===== src/rtl/mem_arbiter_if.sv =====
// Bundle of the CPU-side request/response signals and the byte-wide main memory port.
// The arbiter uses the master view; the CPU and memory environment use the slave view.
interface mem_arbiter_if #(
  parameter int ADDR_WIDTH = 17,
  parameter int LEN        = 32
);
  logic                  inst_req;
  logic [ADDR_WIDTH-1:0] inst_addr;
  logic [LEN-1:0]        inst_data;
  logic                  inst_done;

  logic [1:0]            data_vis_signal;
  logic [ADDR_WIDTH-1:0] data_addr;
  logic [1:0]            data_size;
  logic [LEN-1:0]        data_wdata;
  logic [LEN-1:0]        data_rdata;
  logic                  data_done;

  logic [ADDR_WIDTH-1:0] mem_vis_addr;
  logic [1:0]            mem_vis_signal;
  logic [7:0]            mem_writen_data;
  logic [7:0]            mem_data;

  logic                  busy;

  modport master (
    input  inst_req, inst_addr, data_vis_signal, data_addr, data_size, data_wdata, mem_data,
    output inst_data, inst_done, data_rdata, data_done,
           mem_vis_addr, mem_vis_signal, mem_writen_data, busy
  );

  modport slave (
    output inst_req, inst_addr, data_vis_signal, data_addr, data_size, data_wdata, mem_data,
    input  inst_data, inst_done, data_rdata, data_done,
           mem_vis_addr, mem_vis_signal, mem_writen_data, busy
  );
endinterface


===== src/rtl/mem_arbiter.sv =====
// Grants the byte-wide memory port to instruction fetch or data access (data first),
// serialising 1/2/4-byte little-endian transfers into consecutive byte cycles.
module mem_arbiter #(
  parameter int ADDR_WIDTH = 17,
  parameter int LEN        = 32
) (
  input  logic          clk,
  input  logic          rst,
  mem_arbiter_if.master bus
);

  typedef enum logic [1:0] {IDLE, ISSUE, DRAIN, DONE} state_t;

  state_t                state, state_next;
  logic                  owner_data;
  logic                  is_write;
  logic [ADDR_WIDTH-1:0] base;
  logic [2:0]            n_bytes;
  logic [2:0]            k;
  logic [LEN-1:0]        wdata_q;
  logic [LEN-1:0]        asm_q, asm_next;
  logic [LEN-1:0]        inst_data_q, data_rdata_q;
  logic                  grant_data, grant_inst;
  logic                  capture;
  logic [1:0]            lane;
  logic [2:0]            data_n;

  always_comb begin
    grant_data = (bus.data_vis_signal == 2'b01) || (bus.data_vis_signal == 2'b10);
    grant_inst = !grant_data && bus.inst_req;
    case (bus.data_size)
      2'b00:   data_n = 3'd1;
      2'b01:   data_n = 3'd2;
      default: data_n = 3'd4;
    endcase
  end

  // A read byte arrives one cycle after its command, so it lands in lane k-1.
  always_comb begin
    capture  = !is_write && (((state == ISSUE) && (k != 3'd0)) || (state == DRAIN));
    lane     = k[1:0] - 2'd1;
    asm_next = asm_q;
    if (capture) asm_next[{lane, 3'b000} +: 8] = bus.mem_data;
  end

  always_comb begin
    state_next          = state;
    bus.mem_vis_addr    = '0;
    bus.mem_vis_signal  = 2'b00;
    bus.mem_writen_data = 8'h00;
    case (state)
      IDLE: if (grant_data || grant_inst) state_next = ISSUE;
      ISSUE: begin
        bus.mem_vis_addr   = base + ADDR_WIDTH'(k);
        bus.mem_vis_signal = is_write ? 2'b10 : 2'b01;
        if (is_write) bus.mem_writen_data = wdata_q[{k[1:0], 3'b000} +: 8];
        if (k == n_bytes - 3'd1) state_next = is_write ? DONE : DRAIN;
      end
      DRAIN:   state_next = DONE;
      DONE:    state_next = IDLE;
      default: state_next = IDLE;
    endcase
  end

  always_comb begin
    bus.inst_done  = (state == DONE) && !owner_data;
    bus.data_done  = (state == DONE) && owner_data;
    bus.busy       = (state != IDLE);
    bus.inst_data  = inst_data_q;
    bus.data_rdata = data_rdata_q;
  end

  always_ff @(posedge clk) begin
    if (rst) begin
      state        <= IDLE;
      owner_data   <= 1'b0;
      is_write     <= 1'b0;
      base         <= '0;
      n_bytes      <= 3'd0;
      k            <= 3'd0;
      wdata_q      <= '0;
      asm_q        <= '0;
      inst_data_q  <= '0;
      data_rdata_q <= '0;
    end else begin
      state <= state_next;
      asm_q <= asm_next;
      case (state)
        IDLE: if (grant_data || grant_inst) begin
          owner_data <= grant_data;
          base       <= grant_data ? bus.data_addr : bus.inst_addr;
          n_bytes    <= grant_data ? data_n : 3'd4;
          is_write   <= grant_data && (bus.data_vis_signal == 2'b10);
          wdata_q    <= grant_data ? bus.data_wdata : '0;
          k          <= 3'd0;
          asm_q      <= '0;
        end
        ISSUE: k <= k + 3'd1;
        // The final byte is merged on the way out of DRAIN so DONE sees the full word.
        DRAIN: begin
          if (owner_data) data_rdata_q <= asm_next;
          else            inst_data_q  <= asm_next;
        end
        default: ;
      endcase
    end
  end

endmodule


===== src/flat_wrapper.sv =====
// flat-port wrapper written by rule: the top's interface ports become plain ports
module mem_arbiter_flat 
#(
  parameter int ADDR_WIDTH = 17,
  parameter int LEN        = 32
)
  (clk, rst, bus_inst_req, bus_inst_addr, bus_data_vis_signal, bus_data_addr, bus_data_size, bus_data_wdata, bus_mem_data, bus_inst_data, bus_inst_done, bus_data_rdata, bus_data_done, bus_mem_vis_addr, bus_mem_vis_signal, bus_mem_writen_data, bus_busy);
  mem_arbiter_if #(.ADDR_WIDTH(ADDR_WIDTH), .LEN(LEN)) bus_i ();
  input  logic clk;
  input  logic rst;
  input wire logic [$bits(bus_i.inst_req)-1:0] bus_inst_req;
  input wire logic [$bits(bus_i.inst_addr)-1:0] bus_inst_addr;
  input wire logic [$bits(bus_i.data_vis_signal)-1:0] bus_data_vis_signal;
  input wire logic [$bits(bus_i.data_addr)-1:0] bus_data_addr;
  input wire logic [$bits(bus_i.data_size)-1:0] bus_data_size;
  input wire logic [$bits(bus_i.data_wdata)-1:0] bus_data_wdata;
  input wire logic [$bits(bus_i.mem_data)-1:0] bus_mem_data;
  output wire logic [$bits(bus_i.inst_data)-1:0] bus_inst_data;
  output wire logic [$bits(bus_i.inst_done)-1:0] bus_inst_done;
  output wire logic [$bits(bus_i.data_rdata)-1:0] bus_data_rdata;
  output wire logic [$bits(bus_i.data_done)-1:0] bus_data_done;
  output wire logic [$bits(bus_i.mem_vis_addr)-1:0] bus_mem_vis_addr;
  output wire logic [$bits(bus_i.mem_vis_signal)-1:0] bus_mem_vis_signal;
  output wire logic [$bits(bus_i.mem_writen_data)-1:0] bus_mem_writen_data;
  output wire logic [$bits(bus_i.busy)-1:0] bus_busy;
  assign bus_i.inst_req = bus_inst_req;
  assign bus_i.inst_addr = bus_inst_addr;
  assign bus_i.data_vis_signal = bus_data_vis_signal;
  assign bus_i.data_addr = bus_data_addr;
  assign bus_i.data_size = bus_data_size;
  assign bus_i.data_wdata = bus_data_wdata;
  assign bus_i.mem_data = bus_mem_data;
  assign bus_inst_data = bus_i.inst_data;
  assign bus_inst_done = bus_i.inst_done;
  assign bus_data_rdata = bus_i.data_rdata;
  assign bus_data_done = bus_i.data_done;
  assign bus_mem_vis_addr = bus_i.mem_vis_addr;
  assign bus_mem_vis_signal = bus_i.mem_vis_signal;
  assign bus_mem_writen_data = bus_i.mem_writen_data;
  assign bus_busy = bus_i.busy;
  mem_arbiter #(.ADDR_WIDTH(ADDR_WIDTH), .LEN(LEN)) u_core (.clk(clk), .rst(rst), .bus(bus_i));
endmodule

===== config.mk =====
export PLATFORM = asap7
export DESIGN_NAME = mem_arbiter_flat
export DESIGN_NICKNAME = d
export VERILOG_FILES = /design/src/rtl/mem_arbiter_if.sv /design/src/rtl/mem_arbiter.sv /design/src/flat_wrapper.sv
export SDC_FILE = /design/constraint.sdc
export NUM_CORES = 1
export LEC_CHECK = 0
export ABC_AREA = 1
export BUFFER_PORTS_ARGS = -buffer_cell BUFx2_ASAP7_75t_R
export CAP_MARGIN = 40
export CELL_PAD_IN_SITES_DETAIL_PLACEMENT = 1
export CELL_PAD_IN_SITES_GLOBAL_PLACEMENT = 2
export CORE_MARGIN = 1.2
export CORE_UTILIZATION = 35
export CORNER = TC
export CTS_CLUSTER_DIAMETER = 50
export CTS_CLUSTER_SIZE = 25
export DETAILED_ROUTE_END_ITERATION = 10
export PLACE_DENSITY_LB_ADDON = 0.15
export SETUP_SLACK_MARGIN = 15.0
export SLEW_MARGIN = 20
export SYNTH_ARGS = -nofsm -noshare
export SYNTH_HDL_FRONTEND = slang
export SYNTH_SLANG_ARGS = --single-unit

===== constraint.sdc =====
# times in ps, capacitances in fF
create_clock -name clk -period 335 [get_ports clk]
set_input_delay 33.5 -clock clk [delete_from_list [all_inputs] [get_ports clk]]
set_output_delay 33.5 -clock clk [all_outputs]
set_load 0.5 [all_outputs]

## Word level (Yosys, flattened, before mapping)

Index checks and enable logic that the tools add are counted.

| storage, ports and cells | value |
|---|---|
| flip-flop bits (word level) | 155 |
| bits of input ports | 81 |
| output and inout bits | 94 |

| cells by class | value |
|---|---|
| add/sub/neg operators | 5 |
| equal/unequal tests | 9 |
| shift operators | 3 |
| multiplexer cells | 19 |
| bitwise logic cells | 1 |
| reduce and logical (&&, ||, !) cells | 22 |

Operators by type and width:

| kind | count |
|---|---|
| 2-to-1 mux 32 bit | 4 |
| 2-to-1 mux 17 bit | 2 |
| bitwise mux 32 bit | 1 |
| variable shift 8 x 7 -> 32 bit, first input constant | 1 |
| variable part select 32 x 6 -> 8 bit | 1 |
| variable part select 8 x 7 -> 32 bit | 1 |
| adder 17 x 3 -> 17 bit | 1 |
| 2-to-1 mux 8 bit | 2 |
| one-hot mux 3 bit (2 select lines) | 2 |
| AND reduction 2 bit | 5 |
| 2-to-1 mux 2 bit | 4 |
| one-hot mux 2 bit (4 select lines) | 1 |
| negator 5 -> 7 bit | 1 |
| equality test 2 x 1 -> 1 bit, second input constant | 3 |
| equality test 2 bit, second input constant | 3 |
| logical AND 1 bit | 6 |
| 2-to-1 mux 3 bit | 2 |
| logical NOT 2 bit | 2 |
| nonzero test 2 bit | 2 |
| adder 3 x 1 -> 3 bit, second input constant | 1 |
| equality test 3 bit | 1 |
| logical NOT 1 bit | 3 |
| logical OR 1 bit | 3 |
| nonzero test 3 bit | 1 |
| other kinds (6) | 6 |

## Longest topological paths before layout

Gate-level depths: netlist (run 1).

| logic depth | value |
|---|---|
| depth in word-level cells | 7 |
| depth in mapped cells | 9 |
| gate-level depth less buffers | 8 |

## Worst setup path before layout (run 1)

Ideal clock, no wire load.

| path | value |
|---|---|
| path kind | flip-flop to flip-flop |
| start | register u_core.state[0] |
| end | register u_core.data_rdata_q[28], in the netlist u_core.bus.data_rdata[28] |
| library setup time | 21.1 ps |
| arrival | 275.3 ps |
| data required time | 313.9 ps |
| path slack | 38.6 ps |
| cell stages (with the launch flop) | 10 |
| path buffers | 1 |
| path through | DFFHQNx1 > INVx3 > NAND2x2 > INVx2 > NAND2x1 > OAI21x1 > BUFx3 > AND3x1 > NOR2x1 > AOI21x1 |

| on the way | value |
|---|---|
| word-level cells in the longest chain between the ends | 5 |

RTL lines:

| item | line | source |
|---|---|---|
| start, declared | mem_arbiter.sv:14 | `state_t state, state_next;` |
| start signal, assigned | mem_arbiter.sv:86 | `state <= state_next;` |
| equality test 2 x 1 -> 1 bit | mem_arbiter.sv:40 | `capture = !is_write && (((state == ISSUE) && (k != 3'd0)) \|\| (state == DRAIN));` |
| logical AND 1 bit | mem_arbiter.sv:40 |  |
| logical OR 1 bit | mem_arbiter.sv:40 |  |
| logical AND 1 bit | mem_arbiter.sv:40 |  |
| 2-to-1 mux 32 bit | mem_arbiter.sv:43 | `if (capture) asm_next[{lane, 3'b000} +: 8] = bus.mem_data;` |
| end signal, assigned | mem_arbiter.sv:101 | `if (owner_data) data_rdata_q <= asm_next;` |
| end, declared | mem_arbiter.sv:22 | `logic [LEN-1:0] inst_data_q, data_rdata_q;` |

Parallel ways exist; a longest one is shown, timed or not.
A chain may end at the register's enable or synchronous reset.

## Worst setup path after layout (run 1)

| path | value |
|---|---|
| start | register u_core.k[0] |
| end | output bus_mem_vis_addr[14] |

| on the way | value |
|---|---|
| word-level cells in the longest chain between the ends | 2 |

RTL lines:

| item | line | source |
|---|---|---|
| start, declared | mem_arbiter.sv:19 | `logic [2:0] k;` |
| start signal, assigned | mem_arbiter.sv:98 | `ISSUE: k <= k + 3'd1;` |
| adder 17 x 3 -> 17 bit | mem_arbiter.sv:54 | `bus.mem_vis_addr = base + ADDR_WIDTH'(k);` |
| 2-to-1 mux 17 bit | mem_arbiter.sv:51 | `case (state)` |
| end, declared | flat_wrapper.sv:22 | `output wire logic [$bits(bus_i.mem_vis_addr)-1:0] bus_mem_vis_addr;` |

No other way between the ends.

==> flow_metrics.tcl, run 1 <==
set metrics [dict create \
    dr.pass1.iters 4 \
    path_delay_family "simple AND/OR/NAND/NOR gates" \
    ant_nets 0 \
    wl_m2_mm 1.16 \
    timing_hold_violations_final 0 \
    slowest_stage "DFFHQNx1" \
    worstSetupPathType "flip-flop to output pin" \
    outcome "finished, violations left" \
    via_per_inst 6.55 \
    cts.clk_slew.worst_paths_ps 18 \
    pre_cts_slack_ps 33.9 \
    power.density_nw_per_um2 11100 \
    die_h_um 19.8 \
    synth_warnings 1 \
    routabilityCongestion 0.522 \
    synth_ff_type "DFFHQNx1" \
    yosysTopAreaCell "DFFHQNx1" \
    grt_pass1_vias 8144 \
    startpoint "u_core.k[0]" \
    numCtsBuffers 17 \
    syn_area_um2 106 \
    grt_pass1_wl_mm 4.31 \
    clk_latency_ps 85 \
    holdWs_ps 2.00 \
    die-area_um2 392 \
    maxSlewViolCount 0 \
    ys_seq_area_share_pct 42.6 \
    setup_violations 24 \
    post-route-util_pct 49.3 \
    synth_cell_types 26 \
    async_flop_share_pct 0 \
    core-area_um2 295 \
    wire_per_inst_um 2.19 \
    seqPwrFrac_pct 39.8 \
    clk_path_buf_depth 2 \
    start_util_pct 36.0 \
    hpwlAfterDp_mm 1.80 \
    grt_util_all_layers_pct 8.68 \
    fin_crit_sh_pct 109 \
    fin_crit_ps 364 \
    ctsRootBufferMaster "BUFx4" \
    port_buffers 174 \
    drive_gt1_share_pct 42.0 \
    area.growth.synth_to_final_pct 37.1 \
    cpMostUsedCell "NOR2x1" \
    skew_ps 5.45 \
    yosysTopAreaCellShare_pct 42.6 \
    fill_cells 2055 \
    diodes 0 \
    worst_slew_pin_slew_ps 161 \
    drt-initial-drc-count 165 \
    power_frac_clock_pct 36.6 \
    rows 63 \
    cts_tree "built" \
    fin_ws_ps -29.0 \
    clkSinkCount 155 \
    yosys-top-cells-area "DFFHQNx1, AOI21x1, AO21x1, NOR2x1, INVx1" \
    fin_nets 1256 \
    cpPeakStageDelay_ps 64 \
    final_cell_area_um2 145 \
    ioPinCount 175 \
    yosys-top-cells-count "DFFHQNx1, INVx1, AOI21x1" \
    r2r_start "u_core.k[1]" \
    power.total_mw 1.62 \
    hp-start "bus_mem_data[5]" \
    p_switching_mw 0.483 \
    min_path_type "primary input to flip-flop" \
    whs_endpoint "u_core.bus.inst_data[13]" \
    endpoint_kind "output pin" \
    grt_remaining_overflow 0 \
    cp.arrival_ps 331 \
    irDropWorstVdd_mv 3.95 \
    dieWidth_um 19.8 \
    crit_buf_inv 3 \
    critPathLaunchType "flip-flop" \
    max_freq_mhz 2750 \
    syn_area_per_cell_um2 0.125 \
    routed_wl_mm 2.88 \
    r2r-end "u_core.bus.inst_data[3]" \
    violations "setup timing" \
    num_vias 8597 \
    internal-power_mw 1.13 \
    final_cell_count_no_fill 1313 \
    grt_max_degree 69 \
    hold-path-cell-count 4 \
    reg2reg_slack_ps 11 \
    cellLeakagePower_nw 143 \
    cts-htree-levels 4 \
    wl_m3_mm 1.40 \
    dp_cells 1108 \
    worstPathRequired_ps 302 \
    m4WireLength_um 222 \
    crit_chain "NOR2x1, NOR2x1, OAI21x1, BUFx3, BUFx6f, NAND3x2, OAI21x1, NAND2x1, NOR2x1, BUFx3" \
    fin_tns_setup_ps -415 \
    switching_share_pct 29.9 \
    drv_cap 0 \
    rsz0062_at_grt "yes" \
    drc_errors 0 \
    path_max_fanout 4 \
    placed_cell_area_um2 120 \
    ys_seq_elements 155 \
    relSlewSlack_pct 49.7 \
    pwr-share-comb_pct 23.6 \
    yosysMostFrequentCell "DFFHQNx1" \
    syn_nets 929 \
    syn_inst 847 \
    reg2reg_depth 11 \
]
==> per-layer routing <==
metal  part of all wire, %  track usage, %  vias to the layer above
M1                       -               -                     3453
M2                      40            19.5                     4667
M3                      49            17.6                      376
M6                       0               0                        0
M7                       0               0                        -
M5                     3.4            2.05                        0
M4                     7.7            3.13                      101
==> state kept, by name, indices dropped and copies added, names as in the netlist <==
register	cells
u_core.asm_q	32
u_core.base	17
u_core.bus.data_rdata	32
u_core.bus.inst_data	32
u_core.is_write	1
u_core.k	3
u_core.n_bytes	3
u_core.owner_data	1
u_core.state	2
u_core.wdata_q	32
==> what timing repair did <==
| item | CTS | global route |
|---|---|---|
| endpoints found under the setup margin | 26 | 121 |
| cloned | 4 | 6 |
| pin swaps | 24 | 37 |
| endpoints found under the hold margin | 55 | 4 |
| setup buffers | 34 | 10 |
| hold buffers | 115 | 4 |
| gates resized for setup | 57 | 43 |
==> cell families (layout without fill, tap and decap cells) <==
| group | Yosys count | after routing | share of synthesized area [%] |
|---|---|---|---|
| AO/OA/AOI/OAI | 280 | 280 | 28.4 |
| XOR/XNOR | 6 | 6 | 0.907 |
| adder cells (fa/ha/maj) | 1 | 1 | 0.192 |
| buffers and inverters | 189 | 524 | 9.73 |
| flip-flops | 155 | 155 | 42.6 |
| AND/OR/NAND/NOR | 216 | 221 | 18.2 |
==> placed cells by master (no fill, tap or decap), types with 8 or more instances in the layout <==
master / count
AND2x2: 22
AND3x1: 47
AO21x1: 89
AO22x2: 11
AO32x1: 32
AOI21x1: 104
BUFx10: 16
BUFx12f: 8
BUFx2: 271
BUFx3: 68
BUFx6f: 17
DFFHQNx1: 152
INVx1: 118
NAND2x1: 42
NOR2x1: 83
NOR2x2: 10
OA211x2: 17
OA21x2: 12
OAI21x1: 8
==> area by class of cell <==
cell class / instances / area, µm² / share of cell area (%)
clock inverters: 10 / 2.67 / 1.83
repair buffers: 368 / 31.0 / 21.3
inverters: 124 / 5.61 / 3.86
well taps: 126 / 3.67 / 2.53
clock buffers: 22 / 4.91 / 3.38
flip-flops and latches: 155 / 45.2 / 31.1
multi-input cells: 508 / 52.4 / 36.0
==> tightest hold or removal path, cell delays in order <==
cell and delay, ps:
BUFx2 21, AND3x1 19, NOR2x1 16, AOI21x1 11
==> how the worst max path moves through the flow <==
stage	cells past startpoint	end
2_1_floorplan	9	u_core.bus.data_rdata[28]
3_3_place_gp	8	bus_mem_vis_addr[9]
3_5_place_dp	9	u_core.asm_q[10]
4_1_cts	9	bus_mem_vis_addr[4]
5_1_grt	9	bus_mem_vis_addr[11]
6_report	10	bus_mem_vis_addr[14]
==> power groups by stage <==
stage / combinational (mW) / sequential (mW) / clock [mW]
3_3_place_gp: 0.288 / 0.667 / 0
2_1_floorplan: 0.226 / 0.660 / 0
5_1_grt: 0.402 / 0.645 / 0.614
4_1_cts: 0.354 / 0.644 / 0.594
6_report: 0.381 / 0.644 / 0.591
3_5_place_dp: 0.289 / 0.668 / 0
(Power assumes the default switching activity.)
==> inputs of run 2 (changes only) <==
clock period = 362 ps   (was 335 ps; I/O delays follow)
==> run 2 against run 1 <==
The run still ends with setup timing unresolved. Via count fell by 4.2%. First-iteration DRC count shrank 9.1%. Register-to-register slack better by 39 ps. Sequential share of layout area up 1.8 points. Final cell count is 3.5% lower. Worst setup slack improved by 18 ps. Count of clock-buffer cells in the layout did not move.
==> flow_metrics.tcl, run 2 (synthesized netlist as in run 1, its figures left out) <==
set metrics [dict create \
    die_h_um 19.8 \
    grt_pass1_wl_mm 4.14 \
    dr.pass1.iters 4 \
    setup_violations 8 \
    routabilityCongestion 0.515 \
    worst_slew_pin_slew_ps 152 \
    via_per_inst 6.50 \
    drv_cap 0 \
    start_util_pct 36.0 \
    max_freq_mhz 2680 \
    endpoint_kind "output pin" \
    power.density_nw_per_um2 10300 \
    routed_wl_mm 2.61 \
    drive_gt1_share_pct 38.4 \
    relSlewSlack_pct 52.5 \
    numCtsBuffers 17 \
    pre_cts_slack_ps 34.7 \
    diodes 0 \
    dp_cells 1101 \
    cts_tree "built" \
    worstPathRequired_ps 326 \
    port_buffers 174 \
    critPathLaunchType "flip-flop" \
    violations "setup timing" \
    num_vias 8234 \
    grt_pass1_vias 8104 \
    fin_ws_ps -11.3 \
    dieWidth_um 19.8 \
    fin_crit_sh_pct 103 \
    drt-initial-drc-count 150 \
    hpwlAfterDp_mm 1.73 \
    cts-htree-levels 4 \
    cellLeakagePower_nw 127 \
    clkSinkCount 155 \
    final_cell_mix "BUFx2, DFFHQNx1, INVx1, AOI21x1, AO21x1" \
    skew_ps 7.87 \
    fill_cells 2046 \
    die-area_um2 392 \
    ioPinCount 175 \
    final_cell_count_no_fill 1267 \
    cts.clk_slew.worst_paths_ps 17 \
    fin_crit_ps 373 \
    wire_per_inst_um 2.06 \
    core-area_um2 295 \
    grt_max_degree 69 \
    fin_nets 1211 \
    grt_util_all_layers_pct 8.20 \
    timing_hold_violations_final 0 \
    worstSetupPathType "flip-flop to output pin" \
    ctsRootBufferMaster "BUFx4" \
    clk_latency_ps 86 \
    mostFrequentLayoutCell "BUFx2" \
    rsz0062_at_grt "yes" \
    maxSlewViolCount 0 \
    outcome "finished, violations left" \
    ant_nets 0 \
    drc_errors 0 \
    cp.arrival_ps 337 \
    irDropWorstVdd_mv 3.68 \
    rows 63 \
    area.growth.synth_to_final_pct 29.8 \
    power.total_mw 1.41 \
    path_max_fanout 5 \
    clk_path_buf_depth 2 \
    grt_remaining_overflow 0 \
    min_path_type "primary input to flip-flop" \
]
-- run 2: cell count changes in the layout (fill, tap and decap cells not counted), sizes merged --
cell and change:
BUF -40, CKINVDC -3, NOR2 -3, AND2 -2
INV +2
-- run 2: worst paths after layout --
path                startpoint                         to  slack (ps)  cells past startpoint
max reg2reg    u_core.state[0]  u_core.bus.data_rdata[30]          50                      9
min            bus_mem_data[7]   u_core.bus.inst_data[31]           4                      4
min reg2reg  u_core.n_bytes[1]          u_core.n_bytes[1]          58                      1
max             u_core.base[1]       bus_mem_vis_addr[15]         -11                      8
-- run 2: what timing repair did --
action / 4_1_cts / 5_1_grt
hold buffers: 109 / 3
pin swaps: 16 / 5
setup buffers: 17 / 5
setup endpoints to repair: 23 / 23
gates resized for setup: 27 / 1
endpoints found under the hold margin: 49 / 3
-- run 2: critical path, cell delays in order, from the launching register on --
cell	delay, ps
DFFHQNx2	74
NOR2x1	19
NOR2x1	14
OAI21x1	35
BUFx3	32
NAND3x2	11
XOR2x2	36
NOR2x1	10
BUFx3	19
-- run 2: area by class of cell --
| type | instances | area [µm²] | area share (%) |
|---|---|---|---|
| multi-input combinational | 503 | 51.4 | 37.3 |
| sequential | 155 | 45.2 | 32.9 |
| timing repair buffer | 328 | 25.3 | 18.3 |
| inverter | 124 | 5.50 | 3.99 |
| clock buffer | 22 | 4.77 | 3.46 |
| tap | 126 | 3.67 | 2.67 |
| clock inverter | 9 | 1.87 | 1.36 |
-- run 2: stage by stage --
step | util, % | cell area [µm²] | hold WS [ps] | setup TNS (ps)
6_report | 46.7 | 138 | 4.11 | -43.9
5_1_grt | 46.7 | 138 | 0.127 | -319
4_1_cts | 46.3 | 137 | 0.0309 | -96.8
3_5_place_dp | 40.5 | 119 | 59.1 | 0
3_3_place_gp | 40.5 | 119 | 58.7 | 0
2_1_floorplan | - | 106 | 42.8 | 0
-- run 2: report_power, final --
group          leakage, nW  total, mW  internal, mW  switching, mW
Combinational         84.4      0.299         0.136          0.162
Sequential            34.4      0.596         0.570         0.0266
Clock                 8.57      0.518         0.294          0.224
-- run 2: layer usage --
metal	wire, µm	up-vias	GRT usage, %
M7	0	-	0
M6	0	0	0
M5	93	0	2.11
M4	200	101	2.94
M3	1260	376	16.6
M2	1060	4400	18.3
M1	-	3357	-
==> inputs of run 3 (changes only) <==
CTS_BUF_LIST = BUFx4_ASAP7_75t_R BUFx8_ASAP7_75t_R   (was unset)
==> run 3 against run 2 <==
The flow still finishes with violations (setup timing). Clock skew shrank 1.7 ps. Critical path depth unchanged. Core utilization down 1.5 points. Worst hold slack worse by 1.1 ps. Largest cell class unchanged. Worst setup slack better by 1.2 ps. Routed wire length is 2.5% lower. Power shrank 9.4%. Via count decreased by 3.3%. Register-to-register slack about the same.
==> flow_metrics.tcl, run 3 (synthesized netlist as in run 1, its figures left out) <==
set metrics [dict create \
    cellLeakagePower_nw 120 \
    ctsRootBufferMaster "BUFx4" \
    port_buffers 174 \
    worstPathRequired_ps 326 \
    reg2reg_depth 9 \
    fill_cells 2014 \
    drc_errors 0 \
    grt_remaining_overflow 0 \
    dr.pass1.iters 4 \
    power.total_mw 1.28 \
    endpoint_kind "output pin" \
    whs_endpoint "u_core.is_write" \
    die_h_um 19.8 \
    violations "setup timing" \
    rsz0062_at_grt "yes" \
    ioPinCount 175 \
    core-area_um2 295 \
    irDropWorstVdd_mv 4.37 \
    cts_tree "built" \
    drt-initial-drc-count 192 \
    via_per_inst 6.49 \
    diodes 0 \
    max_freq_mhz 2690 \
    fin_ws_ps -10.1 \
    grt_pass1_wl_mm 4.04 \
    ant_nets 0 \
    maxSlewViolCount 0 \
    drv_cap 0 \
    relSlewSlack_pct 51.7 \
    skew_ps 6.17 \
    fin_crit_sh_pct 103 \
    routabilityCongestion 0.515 \
    timing_hold_violations_final 0 \
    wl_m3_mm 1.20 \
    worstSetupPathType "flip-flop to output pin" \
    clkSinkCount 155 \
    setup_violations 7 \
    cp.arrival_ps 336 \
    hpwlAfterDp_mm 1.73 \
    wire_per_inst_um 2.07 \
    die-area_um2 392 \
    final_cell_mix "BUFx2, DFFHQNx1, INVx1, AOI21x1, AO21x1" \
    outcome "finished, violations left" \
    fin_tns_setup_ps -42.1 \
    rows 63 \
    fin_nets 1170 \
    wl_m2_mm 1.04 \
    r2r_start "u_core.state[0]" \
    worst_slew_pin_slew_ps 154 \
    min_path_type "primary input to flip-flop" \
    final_cell_count_no_fill 1226 \
    dieWidth_um 19.8 \
    reg2reg_slack_ps 51 \
    mostFrequentLayoutCell "BUFx2" \
    start_util_pct 36.0 \
    fin_crit_ps 372 \
    grt_util_all_layers_pct 8.03 \
    path_max_fanout 5 \
    dp_cells 1101 \
    critPathLaunchType "flip-flop" \
    power.density_nw_per_um2 9620 \
    routed_wl_mm 2.54 \
    num_vias 7959 \
    cts-htree-levels 4 \
    m4WireLength_um 196 \
    r2r-end "u_core.bus.data_rdata[30]" \
    grt_pass1_vias 7879 \
    hold-path-cell-count 5 \
    clk_latency_ps 80 \
    drive_gt1_share_pct 36.1 \
    area.growth.synth_to_final_pct 25.5 \
    cts.clk_slew.worst_paths_ps 19 \
    numCtsBuffers 17 \
    clk_path_buf_depth 2 \
    hp-start "bus_data_vis_signal[1]" \
    grt_max_degree 69 \
]
==> run 3: cell types whose count changed in the layout (fill, tap and decap cells not counted), moves of 2 or more <==
cell    previous run  this run
BUFx3             50        45
BUFx10            18         0
INVx2              3         5
BUFx24             2         0
INVx4              0         2
BUFx8              0        17
BUFx2            272       236
==> run 3: routing by layer <==
layer / share of wire, % / global-route usage (%) / vias to the layer above
M2: 41 / 18.2 / 4254
M5: 3.8 / 2.32 / 2
M4: 7.7 / 2.96 / 93
M7: 0 / 0 / -
M3: 47 / 15.8 / 334
M6: 0 / 0 / 0
M1: - / - / 3276
==> run 3: how the worst max path moves through the flow <==
stage | endpoint | start | slack, ps
after floorplan | u_core.bus.data_rdata[28] | u_core.state[0] | 66
after global placement | bus_mem_vis_addr[9] | u_core.k[2] | 41
after detailed placement | bus_mem_vis_addr[9] | u_core.k[2] | 35
after CTS | bus_mem_vis_addr[15] | u_core.base[1] | -12
after global routing | bus_mem_vis_addr[9] | u_core.base[2] | -23
final | bus_mem_vis_addr[15] | u_core.base[1] | -10
==> run 3: final cells by class <==
type / count / area [µm²] / area share (%)
Multi-Input combinational cell: 503 / 51.3 / 38.5
Clock inverter: 13 / 2.16 / 1.62
Timing Repair Buffer: 287 / 22.2 / 16.7
Tap cell: 126 / 3.67 / 2.76
Sequential cell: 155 / 45.2 / 34.0
Clock buffer: 18 / 3.08 / 2.31
Inverter: 124 / 5.50 / 4.13
==> run 3: stage by stage <==
step | worst slack, ps | utilization [%] | hold slack [ps] | cell area [µm²]
final | -10.1 | 45.1 | 3.00 | 133
after CTS | -12.3 | 44.8 | 0.549 | 132
after detailed placement | 34.7 | 40.5 | 59.1 | 119
after global routing | -22.7 | 45.1 | 0.100 | 133
after global placement | 41.4 | 40.5 | 58.7 | 119
after floorplan | 65.6 | - | 42.8 | 106
==> run 3: timing repair <==
item / in CTS / in global routing
pin swaps: 16 / 9
endpoints found under the hold margin: 35 / 5
hold buffers: 71 / 5
gates resized for setup: 25 / 3
setup buffers: 14 / 3
endpoints found under the setup margin: 22 / 23
==> run 3: worst max-delay path, cell delays in order, from the launching register on <==
cell,delay (ps)
DFFHQNx2,75
NOR2x1,19
NOR2x1,14
OAI21x1,38
BUFx3,33
NAND3x2,11
XOR2x2,36
NOR2x1,10
BUFx3,19
==> run 3: power breakdown <==
| group | internal, mW | switching, mW |
|---|---|---|
| registers | 0.568 | 0.0265 |
| clock network | 0.185 | 0.215 |
| logic | 0.127 | 0.159 |
| total | 0.880 | 0.400 |
